==> config.mk <==
export PLATFORM = asap7
export DESIGN_NAME = fixed_divider_flat
export DESIGN_NICKNAME = d
export VERILOG_FILES = /design/src/rtl/fixed_divider_if.sv /design/src/rtl/fixed_divider.sv /design/src/flat_wrapper.sv
export SDC_FILE = /design/constraint.sdc
export NUM_CORES = 1
export LEC_CHECK = 0
export ABC_AREA = 1
export BUFFER_PORTS_ARGS = -buffer_cell BUFx3_ASAP7_75t_R
export CAP_MARGIN = 20
export CORE_AREA = 1 1 13.4 13.6
export CORNER = TC
export DETAILED_ROUTE_END_ITERATION = 16
export DIE_AREA = 0 0 14.4 14.6
export MAX_ROUTING_LAYER = M5
export PLACE_DENSITY = 0.81
export SYNTH_ARGS = -nofsm -noshare
export SYNTH_HDL_FRONTEND = slang
export SYNTH_SLANG_ARGS = --single-unit
==> constraint.sdc <==
# times in ps, capacitances in fF
create_clock -name clk -period 335 [get_ports clk]
set_input_delay 100.5 -clock clk [delete_from_list [all_inputs] [get_ports clk]]
set_output_delay 100.5 -clock clk [all_outputs]
set_load 5 [all_outputs]
==> src/rtl/fixed_divider_if.sv <==
// Start/done handshake and operand/result bundle for the 8.8 fixed-point divider.
interface fixed_divider_if #(
  parameter int WIDTH = 16
);
  logic             start;
  logic [WIDTH-1:0] num1;
  logic [WIDTH-1:0] num2;
  logic             busy;
  logic             done;
  logic [WIDTH-1:0] result;
  logic             overflow;
  logic             div_zero;

  modport master (
    output start, num1, num2,
    input  busy, done, result, overflow, div_zero
  );

  modport slave (
    input  start, num1, num2,
    output busy, done, result, overflow, div_zero
  );
endinterface

==> src/rtl/fixed_divider.sv <==
// Restoring divider for unsigned 8.8 fixed point: result = num1 / num2, one quotient bit per clock.
// The dividend register also collects quotient bits from its LSB as the dividend shifts out of its MSB.
module fixed_divider #(
  parameter int WIDTH = 16,
  parameter int FRAC  = 8
) (
  input  logic            clk,
  input  logic            rst_n,
  fixed_divider_if.slave  bus
);
  localparam int DW = WIDTH + FRAC;
  localparam int CW = $clog2(DW);

  typedef enum logic [1:0] {
    IDLE = 2'd0,
    CALC = 2'd1,
    DONE = 2'd2
  } state_t;

  state_t           state_r, state_s;
  logic [DW-1:0]    dq_r, dq_s;
  logic [WIDTH:0]   rem_r, rem_s;
  logic [WIDTH-1:0] divisor_r, divisor_s;
  logic [CW-1:0]    cnt_r, cnt_s;
  logic [WIDTH-1:0] result_r, result_s;
  logic             overflow_r, overflow_s;
  logic             div_zero_r, div_zero_s;
  logic             busy_r, done_r;
  logic [WIDTH+1:0] trial_s;
  logic             ge_s;

  // Shifted partial remainder and the restoring compare against the divisor.
  always_comb begin
    trial_s = {rem_r, dq_r[DW-1]};
    ge_s    = (trial_s >= {2'b00, divisor_r});
  end

  // Next-state and datapath update for IDLE/CALC/DONE.
  always_comb begin
    state_s    = state_r;
    dq_s       = dq_r;
    rem_s      = rem_r;
    divisor_s  = divisor_r;
    cnt_s      = cnt_r;
    result_s   = result_r;
    overflow_s = overflow_r;
    div_zero_s = div_zero_r;
    case (state_r)
      IDLE, DONE: begin
        if (bus.start) begin
          divisor_s = bus.num2;
          if (bus.num2 != {WIDTH{1'b0}}) begin
            dq_s    = {bus.num1, {FRAC{1'b0}}};
            rem_s   = {(WIDTH+1){1'b0}};
            cnt_s   = CW'(DW - 1);
            state_s = CALC;
          end else begin
            result_s   = {WIDTH{1'b1}};
            overflow_s = 1'b0;
            div_zero_s = 1'b1;
            state_s    = DONE;
          end
        end else begin
          state_s = IDLE;
        end
      end
      CALC: begin
        rem_s = ge_s ? (WIDTH+1)'(trial_s - {2'b00, divisor_r}) : trial_s[WIDTH:0];
        dq_s  = {dq_r[DW-2:0], ge_s};
        if (cnt_r == {CW{1'b0}}) begin
          // Last quotient bit is known this cycle; register the final outputs now.
          result_s   = dq_s[WIDTH-1:0];
          overflow_s = |dq_s[DW-1:WIDTH];
          div_zero_s = 1'b0;
          state_s    = DONE;
        end else begin
          cnt_s   = cnt_r - CW'(1);
          state_s = CALC;
        end
      end
      default: begin
        state_s = IDLE;
      end
    endcase
  end

  // State register.
  always_ff @(posedge clk or negedge rst_n) begin
    if (!rst_n) begin
      state_r <= IDLE;
    end else begin
      state_r <= state_s;
    end
  end

  // Datapath and registered outputs.
  always_ff @(posedge clk or negedge rst_n) begin
    if (!rst_n) begin
      dq_r       <= {DW{1'b0}};
      rem_r      <= {(WIDTH+1){1'b0}};
      divisor_r  <= {WIDTH{1'b0}};
      cnt_r      <= {CW{1'b0}};
      result_r   <= {WIDTH{1'b0}};
      overflow_r <= 1'b0;
      div_zero_r <= 1'b0;
      busy_r     <= 1'b0;
      done_r     <= 1'b0;
    end else begin
      dq_r       <= dq_s;
      rem_r      <= rem_s;
      divisor_r  <= divisor_s;
      cnt_r      <= cnt_s;
      result_r   <= result_s;
      overflow_r <= overflow_s;
      div_zero_r <= div_zero_s;
      busy_r     <= (state_s == CALC);
      done_r     <= (state_s == DONE);
    end
  end

  assign bus.busy     = busy_r;
  assign bus.done     = done_r;
  assign bus.result   = result_r;
  assign bus.overflow = overflow_r;
  assign bus.div_zero = div_zero_r;
endmodule

==> src/flat_wrapper.sv <==
// flat-port wrapper written by rule: the top's interface ports become plain ports
module fixed_divider_flat 
#(
  parameter int WIDTH = 16,
  parameter int FRAC  = 8
)
  (clk, rst_n, bus_start, bus_num1, bus_num2, bus_busy, bus_done, bus_result, bus_overflow, bus_div_zero);
  fixed_divider_if #(.WIDTH(WIDTH)) bus_i ();
  input  logic clk;
  input  logic rst_n;
  input wire logic [$bits(bus_i.start)-1:0] bus_start;
  input wire logic [$bits(bus_i.num1)-1:0] bus_num1;
  input wire logic [$bits(bus_i.num2)-1:0] bus_num2;
  output wire logic [$bits(bus_i.busy)-1:0] bus_busy;
  output wire logic [$bits(bus_i.done)-1:0] bus_done;
  output wire logic [$bits(bus_i.result)-1:0] bus_result;
  output wire logic [$bits(bus_i.overflow)-1:0] bus_overflow;
  output wire logic [$bits(bus_i.div_zero)-1:0] bus_div_zero;
  assign bus_i.start = bus_start;
  assign bus_i.num1 = bus_num1;
  assign bus_i.num2 = bus_num2;
  assign bus_busy = bus_i.busy;
  assign bus_done = bus_i.done;
  assign bus_result = bus_i.result;
  assign bus_overflow = bus_i.overflow;
  assign bus_div_zero = bus_i.div_zero;
  fixed_divider #(.WIDTH(WIDTH), .FRAC(FRAC)) u_core (.clk(clk), .rst_n(rst_n), .bus(bus_i));
endmodule
==> reports/results.ini, run 1 <==
[final_layout]
final_common_cell = BUFx3
nets = 841
fin_area_sq_um = 100.5
diodes = 0
syn2layout_area_growth_pct = 21.16
layout-drive-gt1-share_pct = 25.93
mostFrequentLayoutCells = BUFx3 (113), NOR2x1 (96), DFFASRHQNx1 (82), TIEHIx1 (82), INVx1 (70)

[sta]
max_freq_mhz = 3068
maxSlewHeadroom_pct = 66.20
rsz0062_at_grt = yes
hold_violations = 0
slew_violations = 0
finalSetupViolations = 0
tightestPinTransition_ps = 108.2
setup_tns_ps = 0
skew_ps = 5.307
min_period_over_period_pct = 97.29
whs_ps = 39.81
fin_crit_ps = 325.9

[setup_path]
critPathLaunchType = flip-flop
cp_max_fo = 5
critical_path.most_common_cell = NAND2x1
cpMaxStageDelayCell = DFFASRHQNx1
crit_family = simple AND/OR/NAND/NOR gates
cp-end-kind = flip-flop
critPathMaxStageDelay_ps = 76
crit_chain = XNOR2x2, NAND2x1, NOR2x2, AOI21x1, OAI21x1, BUFx6f, NOR3x2, NAND2x1, NAND2x2
crit_required_ps = 384
worstPathArrival_ps = 375
path_buf_inv = 1
path_class = flip-flop to flip-flop

[outcome]
status = finished, final reports clean

[detailed_routing]
wl_mm = 1.564
via_count = 5863
vias_per_cell = 6.500
drc = 0
first_iter_violations = 88
drtAntennaViolNets = 0
detail_route.first_pass.iterations = 4
wire_per_inst_um = 1.734

[yosys]
seq_area_frac_synth_pct = 37.48
async_flop_share_pct = 100.0
syn_area_sq_um = 82.95
synthFlopType = DFFASRHQNx1
yosys_warnings = 1
yosys.cell_types.count = 33
ys_ff_latch = 82
syn_area_per_cell_sq_um = 0.1344
synth_cells = 617

[placement]
numPortBuffers = 54
dp.final_hpwl_mm = 1.200
placed_area_sq_um = 96.53
gp_congestion = 0.6126

[clock_tree]
cts_buffers = 9
clockBufferDepth = 2
cts-root-buf = BUFx4
cts_hold_buf = 0
cts_htree_levels = 3
clk_latency_ps = 67
clk_pin_slew_ps = 28
clock_sinks = 82
cts_tree = built

[floorplan]
die_y_um = 14.60
start_util_pct = 54.01
core.rowCount = 46
die_w_um = 14.40
core_area_sq_um = 153.6
ios = 55
dieArea_sq_um = 210.2

[flow_run]
max-cap-violations = 0

[global_route]
grt_util_all_layers_pct = 12.08
grt_pass1_vias = 5389
grt_overflow = 0
grtUsagem4_pct = 1.608
grt_first_pass_wirelength_mm = 2.550
m2_usage_pct = 22.36
grt_start_max_net_pins = 34
use_m3_pct = 18.66
grt-busiest-layer = M2

[worst_hold_path]
holdCritPathClass = input port to async pin

cells by family after synthesis:
| group | share of synthesized area, % |
|---|---|
| simple gates | 26.81 |
| compound gates | 21.97 |
| buf+inv | 6.890 |
| flops | 37.48 |
| xor+xnor | 6.398 |
| fa+ha+maj | 0.4043 |
| other cells | 0.05273 |
metrics by stage:
step	util [%]	setup WS [ps]	std cells
after floorplan	-	5.998	698
after global placement	62.85	0.05038	869
after detailed placement	62.85	-8.375	869
after CTS	64.31	-6.586	886
after global routing	65.44	-2.876	902
final	65.44	9.075	902
sequential cells by signal, summed over array words and instances, names as in the netlist:
name and count:
u_core.bus.div_zero 1, u_core.bus.done 1, u_core.bus.overflow 1, u_core.bus.result 16, u_core.cnt_r 5, u_core.divisor_r 16, u_core.dq_r 24, u_core.rem_r 17
u_core.state_r 1
worst paths after layout:
kind / startpoint / endpoint / slack, ps / cells past startpoint
max: u_core.rem_r[8]$_DFFE_PN0P_ / u_core.rem_r[1]$_DFFE_PN0P_ / 9 / 9
min: rst_n / u_core.divisor_r[5]$_DFFE_PN0P_ / 40 / 1
max reg2reg: u_core.rem_r[8]$_DFFE_PN0P_ / u_core.rem_r[1]$_DFFE_PN0P_ / 9 / 9
min reg2reg: u_core.dq_r[13]$_DFFE_PN0P_ / u_core.dq_r[13]$_DFFE_PN0P_ / 55 / 1
max in group asynchronous: rst_n / u_core.bus.done$_DFF_PN0_ / 217 / 2
min in group clk: bus_num2[6] / u_core.divisor_r[6]$_DFFE_PN0P_ / 50 / 2
timing repair:
item	in CTS	in global routing
endpoints found under the hold margin	0	0
gates cloned	0	1
setup endpoints to repair	16	19
setup buffers	1	15
resized for setup	1	3
pin swaps	5	8
layout make-up:
type | count | area [sq um]
clock inverters | 7 | 1.166
inverters | 76 | 3.455
well taps | 92 | 2.683
repair buffers | 120 | 10.96
multi-input cells | 434 | 46.64
fillers | 762 | 53.09
flip-flops and latches | 82 | 31.08
clock buffers | 9 | 0.9185
tie cells | 82 | 3.587
cell usage after synthesis (2+ instances only):
cell type	count	area, sq um
AO21x1	60	5.249
OAI22x1	8	1.166
OR3x1	9	0.7873
NOR2x2	7	1.021
INVx1	71	3.106
AND3x1	20	1.750
NAND3x2	2	0.5832
NAND2x2	8	1.166
NOR2x1	98	8.573
OAI21x1	54	6.299
INVx2	3	0.1750
BUFx3	6	0.5249
AOI22x1	6	0.8748
NAND2x1	59	5.161
AND4x1	2	0.2041
DFFASRHQNx1	82	31.08
BUFx6f	5	0.7290
NAND3x1	6	0.9623
AOI21x1	38	4.432
BUFx2	14	1.021
XOR2x2	20	3.208
XNOR2x2	12	1.925
AND2x2	11	0.9623
OA21x2	2	0.2041
OR4x1	6	0.6124
layer usage:
| layer | up-vias | wire length [um] |
|---|---|---|
| M7 | - | 0 |
| M6 | 0 | 0 |
| M4 | 41 | 128 |
| M2 | 3204 | 602 |
| M5 | 0 | 39 |
| M1 | 2278 | - |
| M3 | 340 | 793 |
Power of run 1 is not shown: default switching activity piles up to over one toggle a cycle in this logic, so the estimate is an artifact.
==> run 2: changes to the inputs <==
- PLACE_DENSITY: 0.81 -> 0.78
==> reports/results.ini, run 2 (same netlist as run 1, synthesis figures left out) <==
[clock_tree]
clockBufferDepth = 2  ; unchanged
clock_sinks = 82  ; unchanged
clk_pin_slew_ps = 25  ; -3 ps
cts_htree_levels = 3  ; unchanged
cts-root-buf = BUFx4
cts_buffers = 9  ; unchanged
clk_latency_ps = 66  ; about the same
cts_tree = built

[detailed_routing]
vias_per_cell = 6.507  ; +0.11%
wire_per_inst_um = 1.722  ; -0.70%
first_iter_violations = 139  ; +58%
drtAntennaViolNets = 0  ; unchanged
wl_m4_um = 105  ; -18%
wl_mm = 1.541  ; -1.5%
m3_length_um = 772  ; -2.6%
detail_route.first_pass.iterations = 3  ; -1
via_count = 5824  ; -0.67%
wl_m2_um = 620  ; +3.0%
drc = 0  ; unchanged

[setup_path]
path_class = flip-flop to flip-flop
worstPathArrival_ps = 373  ; -2 ps
cp_max_fo = 5  ; unchanged
crit_chain = BUFx3, XOR2x2, NOR2x1, AOI21x1, OAI21x1, AOI21x1, BUFx3, AND3x1, NOR2x1, OAI21x1
reg2reg_depth = 10  ; +1
critPathLaunchType = flip-flop
r2r_start = u_core.rem_r[8]$_DFFE_PN0P_
r2r_end = u_core.rem_r[3]$_DFFE_PN0P_
crit_required_ps = 381  ; -3 ps
rrSetupSlack_ps = 8  ; about the same
critPathMaxStageDelay_ps = 73  ; -3 ps
cp-end-kind = flip-flop
cpMaxStageDelayCell = DFFASRHQNx1

[sta]
skew_ps = 4.601  ; -0.7059 ps
fin_crit_ps = 326.7  ; +0.7297 ps
setup_tns_ps = 0  ; unchanged
min_period_over_period_pct = 97.51  ; +0.22 points
max_freq_mhz = 3061  ; -0.22%
slew_violations = 0  ; unchanged
tightestPinTransition_ps = 117.7  ; +9.591 ps
maxSlewHeadroom_pct = 63.20  ; -3.0 points
hold_violations = 0  ; unchanged
finalSetupViolations = 0  ; unchanged
rsz0062_at_grt = yes

[global_route]
grt_first_pass_wirelength_mm = 2.574  ; +0.94%
grt_pass1_vias = 5579  ; +3.5%
grt_util_all_layers_pct = 12.19  ; +0.11 points
grt_overflow = 0  ; unchanged
grt_start_max_net_pins = 38  ; +12%

[floorplan]
ios = 55  ; unchanged
die_y_um = 14.60  ; unchanged
die_w_um = 14.40  ; unchanged
dieArea_sq_um = 210.2  ; unchanged
start_util_pct = 54.01  ; unchanged
core_area_sq_um = 153.6  ; unchanged
core.rowCount = 46  ; unchanged

[final_layout]
syn2layout_area_growth_pct = 19.65
diodes = 0  ; unchanged
final_common_cell = BUFx3
nets = 836  ; -0.59%
reg_top3 = u_core.dq_r (24), u_core.rem_r (17)
mostFrequentLayoutCells = BUFx3 (109), NOR2x1 (97), DFFASRHQNx1 (82), TIEHIx1 (82), INVx1 (71)
largest_reg_flops = 24  ; unchanged
largest_register = u_core.dq_r
layout-drive-gt1-share_pct = 25.03  ; -0.89 points

[placement]
gp_congestion = 0.6447  ; +5.2%
numPortBuffers = 54  ; unchanged
dp.final_hpwl_mm = 1.207  ; +0.59%

[flow_run]
max-cap-violations = 0  ; unchanged

[outcome]
status = finished, final reports clean

[worst_hold_path]
holdCritPathClass = input port to async pin

==> run 2: final cells by class <==
cell class | instances | area [sq um]
Fill cell | 805 | 54.34
Multi-Input combinational cell | 433 | 46.29
Sequential cell | 82 | 31.08
Timing Repair Buffer | 116 | 10.56
Tie cell | 82 | 3.587
Inverter | 76 | 3.441
Tap cell | 92 | 2.683
Clock buffer | 11 | 1.327
Clock inverter | 3 | 0.2770
==> run 2: per-stage QoR <==
stage	area [sq um]	utilization [%]	setup WS, ps	std cells	hold WS (ps)
global placement	96.77	63.01	0.5886	873	55.75
finish	99.25	64.62	8.345	895	44.86
global route	99.25	64.62	-3.580	895	42.11
CTS	98.75	64.30	1.610	890	44.92
floorplan	86.62	-	5.998	698	53.90
detailed placement	96.77	63.01	-3.895	873	56.33
==> run 2: how the worst max path moves through the flow <==
stage / startpoint / to / slack (ps)
after floorplan: u_core.dq_r[23]$_DFFE_PN0P_ / u_core.rem_r[0]$_DFFE_PN0P_ / 6
after global placement: bus_num2[9] / u_core.cnt_r[2]$_DFFE_PN0P_ / 0.6
after detailed placement: bus_num2[5] / u_core.cnt_r[2]$_DFFE_PN0P_ / -4
after CTS: u_core.rem_r[8]$_DFFE_PN0P_ / u_core.rem_r[3]$_DFFE_PN0P_ / 2
after global routing: u_core.dq_r[23]$_DFFE_PN0P_ / u_core.rem_r[10]$_DFFE_PN0P_ / -4
final: u_core.rem_r[8]$_DFFE_PN0P_ / u_core.rem_r[3]$_DFFE_PN0P_ / 8
==> run 2: critical path, delay by kind of cell (launching register included) <==
family                 cells  cell delay [ps]
AO/OA/AOI/OAI              4               76
flip-flops                 1               73
AND/OR/NAND/NOR            3               61
buffers and inverters      2               55
XOR/XNOR                   1               41
==> run 2: timing repair <==
action | CTS | global route
gates cloned | 0 | 0
setup buffers | 3 | 5
pin swaps | 1 | 2
gates resized for setup | 0 | 1
hold buffers | 0 | 0
endpoints found under the setup margin | 3 | 8
==> run 2: per-layer routing <==
metal,global-route usage (%),part of all wire [%],up-vias
M7,-,0,-
M6,-,0,0
M5,2.668,2.7,0
M4,1.776,6.8,43
M3,18.85,50,286
M2,22.31,40,3229
M1,-,-,2266
Power of run 2 is left out for the same reason.
==> run 3: changes to the inputs <==
- ABC_AREA: 1 -> unset
- ABC_CLOCK_PERIOD_IN_PS: unset -> 335
- CORE_AREA: 1 1 13.4 13.6 -> 1 1 13.2 12.2
- DIE_AREA: 0 0 14.4 14.6 -> 0 0 14.2 13.2
==> reports/results.ini, run 3 <==
[floorplan]
die_y_um = 13.20  ; -9.6%
dieArea_sq_um = 187.4  ; -11%
ios = 55  ; unchanged
core.rowCount = 41  ; -11%
die_w_um = 14.20  ; -1.4%
start_util_pct = 52.82  ; -1.2 points
core_area_sq_um = 134.5  ; -12%

[global_route]
grt_overflow = 0  ; unchanged
grt_pass1_vias = 5097  ; -8.6%
grt_util_all_layers_pct = 12.89  ; +0.71 points
grt_start_max_net_pins = 41  ; +7.9%
grt_first_pass_wirelength_mm = 2.414  ; -6.2%

[detailed_routing]
wl_mm = 1.432  ; -7.1%
drtAntennaViolNets = 0  ; unchanged
first_iter_violations = 131  ; -5.8%
via_count = 5384  ; -7.6%
wire_per_inst_um = 1.838  ; +6.8%
vias_per_cell = 6.911  ; +6.2%
drc = 0  ; unchanged
detail_route.first_pass.iterations = 4  ; +1

[sta]
max_freq_mhz = 2778  ; -9.3%
slew_violations = 0  ; unchanged
min_period_over_period_pct = 107.5  ; +10 points
hold_violations = 0  ; unchanged
skew_ps = 4.654  ; +0.05348 ps
postLayoutSetupSlackWorst_ps = -25.00  ; -33.34 ps
rsz0062_at_grt = yes
whs_ps = 37.05  ; -7.818 ps
finalSetupViolations = 18  ; +18
tightestPinTransition_ps = 112.1  ; -5.620 ps
maxSlewHeadroom_pct = 64.96  ; +1.8 points
fin_crit_ps = 360.0  ; +33.34 ps

[clock_tree]
clockBufferDepth = 2  ; unchanged
cts_tree = built
clk_pin_slew_ps = 28  ; +2 ps
clock_sinks = 82  ; unchanged
cts_htree_levels = 3  ; unchanged
cts_buffers = 9  ; unchanged
cts_hold_buf = 0  ; unchanged
cts-root-buf = BUFx4
clk_latency_ps = 66  ; about the same

[final_layout]
nets = 728  ; -13%
final_common_cell = BUFx3
fill_cells = 684  ; -15%
largest_register = u_core.dq_r
diodes = 0  ; unchanged
reg_top3 = u_core.dq_r (24), u_core.rem_r (17)
mostFrequentLayoutCells = BUFx3 (114), DFFASRHQNx1 (82), TIEHIx1 (82)
utilization_pct = 66.42  ; +1.8 points
largest_reg_flops = 24  ; unchanged
layout.area.seq_sq_um = 31.08  ; unchanged
layout-drive-gt1-share_pct = 34.86  ; +9.8 points
syn2layout_area_growth_pct = 25.73
multi_input_area_sq_um = 35.79  ; -23%

[power_and_ir_drop]
p_per_area_nw_per_um2 = 26300
peakVddDrop_mv = 9.830
p_leak_uw = 0.06676
power_uw = 2349

[setup_path]
worstPathArrival_ps = 423  ; +50 ps
critPathLaunchType = flip-flop
path_class = flip-flop to flip-flop
crit_chain = INVx1, AND2x2, FAx1, MAJx2, OA211x2, OA21x2, OA21x2, BUFx6f, OR3x1, OA211x2, AO21x1
cp-end-kind = flip-flop
cp_max_fo = 3  ; -2
path_buf_inv = 2  ; unchanged
rrSetupSlack_ps = -25  ; -33 ps
crit_family = compound AO/OA/AOI/OAI gates
critPathMaxStageDelay_ps = 65  ; -8 ps
cpMaxStageDelayCell = DFFASRHQNx1
crit_required_ps = 398  ; +17 ps

[yosys]
syn_area_sq_um = 71.05  ; -14%
yosys_warnings = 1  ; unchanged
yosys.cell_types.count = 38  ; +15%
syn_area_per_cell_sq_um = 0.1441  ; +7.2%
post-synth-top-count-cell = DFFASRHQNx1
ys_ff_latch = 82  ; unchanged
async_flop_share_pct = 100.0  ; unchanged
synth_top_area_share_pct = 43.75  ; +6.3 points
synth_cells = 493  ; -20%
synth_top_cell_by_area = DFFASRHQNx1
yosys-top-cells-area = DFFASRHQNx1 (44%), AOI21x1 (5.4%), OA211x2 (4.1%), AND3x1 (4.1%), XNOR2x2 (4.1%)
ys_top_cells_by_count = DFFASRHQNx1 (82), INVx1 (53), AND3x1 (33), AOI21x1 (33), AO21x1 (31)
seq_area_frac_synth_pct = 43.75  ; +6.3 points
synthFlopType = DFFASRHQNx1

[placement]
dp_worst_setup_slack_ps = -30.84  ; -26.94 ps
gp_congestion = 0.6075  ; -5.8%
numPortBuffers = 54  ; unchanged
dp.final_hpwl_mm = 1.103  ; -8.6%

[outcome]
violations = negative setup slack
status = finished, violations left

[worst_hold_path]
holdCritPathClass = input port to async pin

[flow_run]
max-cap-violations = 0  ; unchanged

==> run 3: cell types whose count changed after synthesis, moves of 8 or more <==
cell / previous run / this run
OR2x2: 0 / 10
AND2x2: 11 / 20
AO21x1: 60 / 31
NAND2x1: 59 / 24
AND3x1: 20 / 33
NOR2x1: 98 / 25
OA211x2: 0 / 25
XOR2x2: 20 / 3
AO32x1: 0 / 17
OAI21x1: 54 / 22
OR3x1: 9 / 21
INVx1: 71 / 53
NAND2x2: 8 / 0
==> run 3: path summary, 6_finish.rpt <==
kind,depth (start not counted),end,start
setup / recovery,11,u_core.rem_r[5]$_DFFE_PN0P_,u_core.divisor_r[0]$_DFFE_PN0P_
hold / removal,1,u_core.bus.result[5]$_DFFE_PN0P_,rst_n
setup reg to reg,11,u_core.rem_r[5]$_DFFE_PN0P_,u_core.divisor_r[0]$_DFFE_PN0P_
hold reg to reg,1,u_core.dq_r[7]$_DFFE_PN0P_,u_core.dq_r[6]$_DFFE_PN0P_
max in group asynchronous,2,u_core.divisor_r[5]$_DFFE_PN0P_,rst_n
min in group clk,2,u_core.divisor_r[0]$_DFFE_PN0P_,bus_num2[0]
==> run 3: metrics by stage <==
stage / instance area (sq um) / instances / setup TNS [ps]
4_1_cts: 89.10 / 777 / -347.4
6_report: 89.33 / 779 / -336.4
3_3_place_gp: 86.77 / 758 / -570.8
5_1_grt: 89.33 / 779 / -518.0
2_1_floorplan: 74.59 / 574 / -312.3
3_5_place_dp: 86.77 / 758 / -764.2
==> run 3: layer usage <==
layer  wire length, um  vias to the layer above  global-route usage [%]  share of wire, %
M7                   0                        -                       -                 0
M6                   0                        0                       -                 0
M5                  46                        0                   3.231               3.2
M4                 130                       50                   1.881               9.1
M3                 736                      343                   20.10                51
M2                 519                     2972                   23.24                36
M1                   -                     2019                       -                 -
==> run 3: area by class of cell <==
cell class / count / share of cell area [%]
multi-input cells: 333 / 40.07
well taps: 82 / 2.677
tie cells: 82 / 4.015
clock buffers: 10 / 1.110
inverters: 55 / 2.742
flip-flops and latches: 82 / 34.80
clock inverters: 6 / 0.9140
repair buffers: 129 / 13.68
==> run 3: report_power, final <==
part	internal [uW]	switching, uW
combinational	834	698
sequential	506	136
clock	62.2	114
==> run 3: cell families after synthesis <==
group	count (synthesis)	synth area share, %
AO/OA/AOI/OAI	147	23.09
XOR/XNOR	26	5.972
adder cells (fa/ha/maj)	8	1.580
buffers and inverters	77	5.931
flip-flops	82	43.75
other	1	0.06156
AND/OR/NAND/NOR	152	19.62
==> run 3: repair_timing <==
| action | CTS | global route |
|---|---|---|
| setup buffers | 3 | 2 |
| pin swaps | 13 | 6 |
| endpoints found under the setup margin | 18 | 19 |
| gates resized for setup | 5 | 1 |
| gates cloned | 0 | 0 |
==> run 3: worst register-to-register path, delay by kind of cell (launching register included) <==
kind	cells	stage delay, ps
compound gates	5	146
fa+ha+maj	2	58
buf+inv	2	36
flops	1	65
simple gates	2	52
No activity file was read; power rests on OpenSTA's default activity.
